### src/rtl/barrel_pkg.sv
// Shared channel state encoding and girder track geometry for the barrel engine.
// Rows alternate direction: even rows roll left, odd rows roll right.
package barrel_pkg;

  typedef enum logic [1:0] {
    ST_IDLE       = 2'd0,
    ST_ROLL_LEFT  = 2'd1,
    ST_ROLL_RIGHT = 2'd2,
    ST_FALL       = 2'd3
  } chan_state_t;

  localparam int         NUM_ROWS = 5;
  localparam logic [2:0] LAST_ROW = 3'd4;
  localparam logic [6:0] ROW_Y [NUM_ROWS] = '{7'd16, 7'd40, 7'd64, 7'd88, 7'd113};

  function automatic logic [6:0] row_y(input logic [2:0] row);
    case (row)
      3'd0:    return ROW_Y[0];
      3'd1:    return ROW_Y[1];
      3'd2:    return ROW_Y[2];
      3'd3:    return ROW_Y[3];
      default: return ROW_Y[4];
    endcase
  endfunction

  function automatic chan_state_t row_dir(input logic [2:0] row);
    return row[0] ? ST_ROLL_RIGHT : ST_ROLL_LEFT;
  endfunction

endpackage

### src/rtl/barrel_channel.sv
// One barrel: spawn, roll, fall and despawn along the track, advancing one pixel per Tick.
// Overlap is combinational against the registered position; the top registers the OR.
module barrel_channel
  import barrel_pkg::*;
#(
  parameter int SPAWN_X  = 133,
  parameter int MAX_X    = 155,
  parameter int BARREL_W = 5
) (
  input  logic       Clk,
  input  logic       Reset,
  input  logic       Tick,
  input  logic       Spawn,
  input  logic [7:0] PlayerX,
  input  logic [6:0] PlayerY,
  output logic [7:0] X,
  output logic [6:0] Y,
  output logic       Active,
  output logic       Idle,
  output logic       Despawning,
  output logic       Overlap
);

  localparam logic [7:0] L_SPAWN_X = 8'(SPAWN_X);
  localparam logic [7:0] L_MAX_X   = 8'(MAX_X);
  localparam logic [8:0] L_W       = 9'(BARREL_W);

  chan_state_t r_state;
  logic [7:0]  r_x;
  logic [6:0]  r_y;
  logic [2:0]  r_row;
  logic [2:0]  w_next_row;
  logic [6:0]  w_y_inc;
  logic [8:0]  w_dx;
  logic [8:0]  w_dy;

  assign w_next_row = r_row + 3'd1;
  assign w_y_inc    = r_y + 7'd1;

  // The move that lands on a row end also switches to FALL, so every tick moves one pixel.
  always_ff @(posedge Clk) begin
    if (Reset) begin
      r_state <= ST_IDLE;
      r_x     <= '0;
      r_y     <= '0;
      r_row   <= '0;
    end else if (Tick) begin
      case (r_state)
        ST_IDLE: begin
          if (Spawn) begin
            r_state <= ST_ROLL_LEFT;
            r_x     <= L_SPAWN_X;
            r_y     <= ROW_Y[0];
            r_row   <= '0;
          end
        end
        ST_ROLL_LEFT: begin
          if (r_x != 8'd0) begin
            r_x <= r_x - 8'd1;
            if (r_x == 8'd1 && r_row != LAST_ROW) r_state <= ST_FALL;
          end else if (r_row != LAST_ROW) begin
            r_state <= ST_FALL;
          end else begin
            r_state <= ST_IDLE;
            r_y     <= '0;
            r_row   <= '0;
          end
        end
        ST_ROLL_RIGHT: begin
          if (r_x < L_MAX_X) begin
            r_x <= r_x + 8'd1;
            if (r_x == L_MAX_X - 8'd1) r_state <= ST_FALL;
          end else begin
            r_state <= ST_FALL;
          end
        end
        ST_FALL: begin
          r_y <= w_y_inc;
          if (w_y_inc == row_y(w_next_row)) begin
            r_row   <= w_next_row;
            r_state <= row_dir(w_next_row);
          end
        end
        default: r_state <= ST_IDLE;
      endcase
    end
  end

  assign X          = r_x;
  assign Y          = r_y;
  assign Active     = (r_state != ST_IDLE);
  assign Idle       = (r_state == ST_IDLE);
  assign Despawning = Tick && (r_state == ST_ROLL_LEFT) && (r_x == 8'd0) && (r_row == LAST_ROW);

  assign w_dx = (r_x >= PlayerX) ? ({1'b0, r_x} - {1'b0, PlayerX})
                                 : ({1'b0, PlayerX} - {1'b0, r_x});
  assign w_dy = (r_y >= PlayerY) ? ({2'b00, r_y} - {2'b00, PlayerY})
                                 : ({2'b00, PlayerY} - {2'b00, r_y});

  assign Overlap = Active && (w_dx < L_W) && (w_dy < L_W);

endmodule

### src/rtl/barrel_track_engine.sv
// Multi-barrel engine: tick divider, spawn timer, lowest-index-idle arbiter and registered Hit.
// Enable=0 freezes the divider and therefore all motion; collision keeps evaluating.
module barrel_track_engine
  import barrel_pkg::*;
#(
  parameter int N_BARRELS   = 4,
  parameter int TICK_DIV    = 1562500,
  parameter int SPAWN_TICKS = 96,
  parameter int SPAWN_X     = 133,
  parameter int MAX_X       = 155,
  parameter int BARREL_W    = 5
) (
  input  logic                   Clk,
  input  logic                   Reset,
  input  logic                   Enable,
  input  logic [7:0]             PlayerX,
  input  logic [6:0]             PlayerY,
  output logic [8*N_BARRELS-1:0] BarrelX,
  output logic [7*N_BARRELS-1:0] BarrelY,
  output logic [N_BARRELS-1:0]   BarrelActive,
  output logic                   Tick,
  output logic                   SpawnMiss,
  output logic                   Hit
);

  localparam int            TW          = $clog2(TICK_DIV + 1);
  localparam int            SW          = $clog2(SPAWN_TICKS + 1);
  localparam logic [TW-1:0] TICK_RELOAD = TW'(TICK_DIV - 1);
  localparam logic [SW-1:0] SPAWN_LAST  = SW'(SPAWN_TICKS - 1);

  logic [TW-1:0]        r_tick_cnt;
  logic [SW-1:0]        r_spawn_cnt;
  logic                 r_tick;
  logic                 r_spawn_due;
  logic                 r_spawn_miss;
  logic                 r_hit;
  logic                 w_tick_due;
  logic                 w_spawn_now;
  logic                 w_any_free;
  logic [N_BARRELS-1:0] w_idle;
  logic [N_BARRELS-1:0] w_despawn;
  logic [N_BARRELS-1:0] w_overlap;
  logic [N_BARRELS-1:0] w_eligible;
  logic [N_BARRELS-1:0] w_grant;

  assign w_tick_due  = Enable && (r_tick_cnt == '0);
  assign w_spawn_now = w_tick_due && (r_spawn_cnt == SPAWN_LAST);

  // Spawn/miss are decided on the cycle the tick is due; channels only change on r_tick,
  // so the idle set seen here is exactly the pre-tick set the channels act on.
  always_ff @(posedge Clk) begin
    if (Reset) begin
      r_tick_cnt   <= TICK_RELOAD;
      r_spawn_cnt  <= '0;
      r_tick       <= 1'b0;
      r_spawn_due  <= 1'b0;
      r_spawn_miss <= 1'b0;
      r_hit        <= 1'b0;
    end else begin
      r_tick       <= w_tick_due;
      r_spawn_due  <= w_spawn_now;
      r_spawn_miss <= w_spawn_now && !w_any_free;
      r_hit        <= |w_overlap;
      if (w_tick_due) begin
        r_tick_cnt  <= TICK_RELOAD;
        r_spawn_cnt <= w_spawn_now ? '0 : r_spawn_cnt + SW'(1);
      end else if (Enable) begin
        r_tick_cnt <= r_tick_cnt - TW'(1);
      end
    end
  end

  assign w_eligible = w_idle & ~w_despawn;

  always_comb begin
    w_grant    = '0;
    w_any_free = 1'b0;
    for (int i = 0; i < N_BARRELS; i++) begin
      if (w_eligible[i] && !w_any_free) begin
        w_grant[i] = 1'b1;
        w_any_free = 1'b1;
      end
    end
  end

  for (genvar gi = 0; gi < N_BARRELS; gi++) begin : g_chan
    logic [7:0] w_x;
    logic [6:0] w_y;

    barrel_channel #(
      .SPAWN_X  (SPAWN_X),
      .MAX_X    (MAX_X),
      .BARREL_W (BARREL_W)
    ) u_chan (
      .Clk        (Clk),
      .Reset      (Reset),
      .Tick       (r_tick),
      .Spawn      (r_spawn_due && w_grant[gi]),
      .PlayerX    (PlayerX),
      .PlayerY    (PlayerY),
      .X          (w_x),
      .Y          (w_y),
      .Active     (BarrelActive[gi]),
      .Idle       (w_idle[gi]),
      .Despawning (w_despawn[gi]),
      .Overlap    (w_overlap[gi])
    );

    assign BarrelX[8*gi +: 8] = w_x;
    assign BarrelY[7*gi +: 7] = w_y;
  end

  assign Tick      = r_tick;
  assign SpawnMiss = r_spawn_miss;
  assign Hit       = r_hit;

endmodule

### config.mk
export PLATFORM = ihp-sg13g2
export DESIGN_NAME = barrel_track_engine
export DESIGN_NICKNAME = d
export VERILOG_FILES = /design/src/rtl/barrel_pkg.sv /design/src/rtl/barrel_channel.sv /design/src/rtl/barrel_track_engine.sv
export SDC_FILE = /design/constraint.sdc
export NUM_CORES = 1
export LEC_CHECK = 0
export BUFFER_PORTS_ARGS = -buffer_cell sg13g2_buf_2
export CAP_MARGIN = 20
export CORE_ASPECT_RATIO = 1.75
export CORE_MARGIN = 25
export CORE_UTILIZATION = 45
export DETAILED_ROUTE_END_ITERATION = 8
export PLACE_DENSITY = 0.61
export SLEW_MARGIN = 40
export SYNTH_ARGS = -nofsm -noshare
export SYNTH_HDL_FRONTEND = slang
export SYNTH_SLANG_ARGS = --single-unit
### constraint.sdc
create_clock -name Clk -period 3.7 [get_ports Clk]
set_input_delay 0.37 -clock Clk [delete_from_list [all_inputs] [get_ports Clk]]
set_output_delay 0.37 -clock Clk [all_outputs]
set_load 0.01 [all_outputs]
==> flow_summary.yaml <==
status:
  run_status: "finished with violations"
  violations: "max-fanout violations"
detailed_routing:
  wl_per_cell_um: 26.5
  via_per_inst: 6.68
  drtIter0Drc: 1236
  wl_metal3_um: 22200
  ant_nets: 0
  vias: 13976
  wl_um: 55400
  dr_wl_metal4_um: 4060
  routedLengthmetal2_um: 29100
  drc: 0
  drtPass1Iterations: 5
power:
  seqPwrFrac: 0.570
  clkPwrFrac: 0.362
  p_comb_frac: 0.067
  p_leak_nw: 1680
  swShare: 0.174
  power_density_nw_per_um2: 117
  p_int_mw: 2.35
  ir_drop_mv: 8.95
  switchingPower_uw: 496
timing:
  period_minus_slack_ns: 2.54
  worst_pin_slew_ns: 0.457
  drv_fanout: 1
  max_freq_mhz: 393
  slew_violations: 0
  clock-skew-final_ns: 0.0188
  period_share: 0.687
  hold_viol_final: 0
  maxSlewHeadroom: 0.818
  setup_viol: 0
  rsz0062_at_grt: "false"
  fin_tns_setup_ns: 0
clock_network:
  cts_root_buf: "buf_16"
  cts_hold_repair.buffers: 0
  path_clk_slew_ns: 0.03
  cts_resized: 0
  cts_tree: "done"
  cts-buffers-inserted: 17
  cts.htree.levels: 4
  cts_buffer_depth: 2
  postCtsSetupRepairBufs: 0
  clkLatencyLatePin_ns: 0.23
  cts_sinks: 112
global_route:
  grtUsageTotal: 0.0939
  grt_overflow: 0
  grt_max_degree: 17
  antenna_found_initial: 0
  grt_pass1_vias: 12774
  grt_pass1_wl_um: 84500
placed_design:
  gp_congestion: 0.508
  post-place-cells: 2074
  portBuffers: 84
  place_hpwl_um: 45200
finish:
  drive_gt1_frac: 0.0550
  multi_input_area_um2: 15000
  diodes: 0
  syn2layout_area_growth_pct: 5.80
  fin_cells: 2091
  num-fill-cells: 3193
  regArea_um2: 5490
  fin_nets: 2111
critical_path:
  worstSetupStartpointType: "input pin"
  end_kind: "flop"
  crit_type: "input pin to flop"
  crit_path_max_fanout: 8
  arrival_ns: 2.64
  required_ns: 3.80
yosys:
  synth_cell_types: 37
  synth_area_um2: 23000
  ys_seq_area_frac: 0.239
  ys_ff_latch: 112
  avgSynthCellArea_um2: 11.5
  synth_warnings: 1
  synth_cells: 2001
floorplan:
  tapCellCount: 0
  dieWidth_um: 221
  initial_utilization: 0.459
  fp.dieH_um: 349
  coreArea_um2: 50100
  pin_count: 85
  row_count: 78
  dieArea_um2: 77100
job:
  maxCapViolations: 0
worst_hold_path:
  min_path_type: "flop to flop"
==> per-stage QoR <==
| step | hold WS [ns] | worst slack [ns] | total power, mW | area [µm²] | util |
|---|---|---|---|---|---|
| floorplan | 0.278 | 1.42 | 1.79 | 23800 | - |
| global placement | 0.290 | 1.05 | 1.82 | 23500 | 0.470 |
| detailed placement | 0.303 | 0.995 | 1.83 | 23500 | 0.470 |
| CTS | 0.292 | 1.22 | 2.88 | 24300 | 0.485 |
| global route | 0.315 | 1.02 | 2.94 | 24300 | 0.485 |
| finish | 0.306 | 1.16 | 2.85 | 24300 | 0.485 |
==> power groups by stage <==
stage / Combinational, mW / Clock [mW] / Sequential [mW]
finish: 0.192 / 1.03 / 1.62
global route: 0.214 / 1.10 / 1.62
CTS: 0.190 / 1.06 / 1.62
detailed placement: 0.189 / 0 / 1.64
global placement: 0.186 / 0 / 1.64
floorplan: 0.147 / 0 / 1.64
==> synthesized netlist by cell type, drive strengths merged <==
master / count / area, µm²
nor2: 244 / 1780
nand4: 49 / 533
inv: 73 / 397
xnor2: 43 / 624
xor2: 13 / 189
and3: 23 / 292
nor2b: 89 / 807
nand2: 160 / 1160
o21ai: 205 / 1860
buf: 273 / 2100
or2: 22 / 201
mux4: 1 / 38.1
or3: 16 / 203
nand2b: 106 / 967
a221oi: 54 / 784
a22oi: 53 / 575
or4: 18 / 261
a21oi: 159 / 1450
nand3: 70 / 635
a21o: 32 / 406
dfrbpq: 112 / 5490
tiehi: 1 / 7.26
nor4: 37 / 468
nor3: 63 / 586
and2: 29 / 263
and4: 6 / 87.1
nand3b: 17 / 216
mux2: 33 / 599
==> final timing paths <==
path                             start  slack [ns]                        end  cells after the start
max                         PlayerX[4]        1.16                        Hit                     13
min          g_chan[0].u_chan.r_row[0]        0.31  g_chan[0].u_chan.r_row[0]                      2
min reg2reg  g_chan[0].u_chan.r_row[0]        0.31  g_chan[0].u_chan.r_row[0]                      2
max reg2reg      g_chan[2].u_chan.X[0]        1.22                        Hit                     11
==> critical path, stage by stage <==
cell and delay (ns):
buf_2 0.11, buf_1 0.15, nor2b_1 0.25, nor3_1 0.09
a22oi_1 0.10, nand4_1 0.14, a221oi_1 0.34, or2_1 0.25
mux2_1 0.20, nor4_1 0.22, mux2_1 0.21, or3_1 0.17
nand3_1 0.04
==> registers in the layout (all words and copies together) (netlist names) <==
name                   cells
Hit                        1
SpawnMiss                  1
Tick                       1
g_chan.u_chan.X           32
g_chan.u_chan.Y           28
g_chan.u_chan.r_row       12
g_chan.u_chan.r_state      8
r_spawn_cnt                7
r_spawn_due                1
r_tick_cnt                21
==> logic make-up after synthesis <==
kind of cell              synth area share
AOI/OAI and AO/OA                    0.221
xor gates and xnor gates            0.0354
buffers and inverters                0.109
DFF                                  0.239
muxes                               0.0277
other                             0.000316
and+or+nand+nor                      0.368
==> final cells by class <==
cell class                 instances  share of cell area
inverter                          73              0.0163
sequential                       112               0.226
timing repair buffer             235              0.0764
tie                              112              0.0334
clock buffer                      17              0.0317
multi-input combinational       1542               0.616
==> cell usage in the layout, fill, tap and decap left out, types with 13 or more instances in the layout <==
cell type,synthesis,layout
a21o_1,32,32
a21oi_1,157,157
a221oi_1,54,54
a22oi_1,53,53
and2_1,29,29
and3_1,23,23
buf_1,240,151
buf_16,0,17
buf_2,27,84
dfrbpq_1,112,112
inv_1,73,73
mux2_1,33,33
nand2_1,160,160
nand2b_1,105,105
nand3_1,70,70
nand3b_1,17,17
nand4_1,49,49
nor2_1,242,242
nor2b_1,89,89
nor3_1,61,61
nor4_1,31,31
o21ai_1,205,205
or2_1,21,21
or3_1,16,16
or4_1,18,18
tiehi,1,112
xnor2_1,43,43
xor2_1,13,13
==> per-layer routing <==
layer / share of wire / up-vias / track usage
Metal3: 0.40 / 604 / 0.134
Metal1: - / 6994 / -
Metal5: 0.00063 / - / 0
Metal2: 0.53 / 6376 / 0.249
Metal4: 0.073 / 2 / 0.00498
Power figures use the tool's default switching activity.
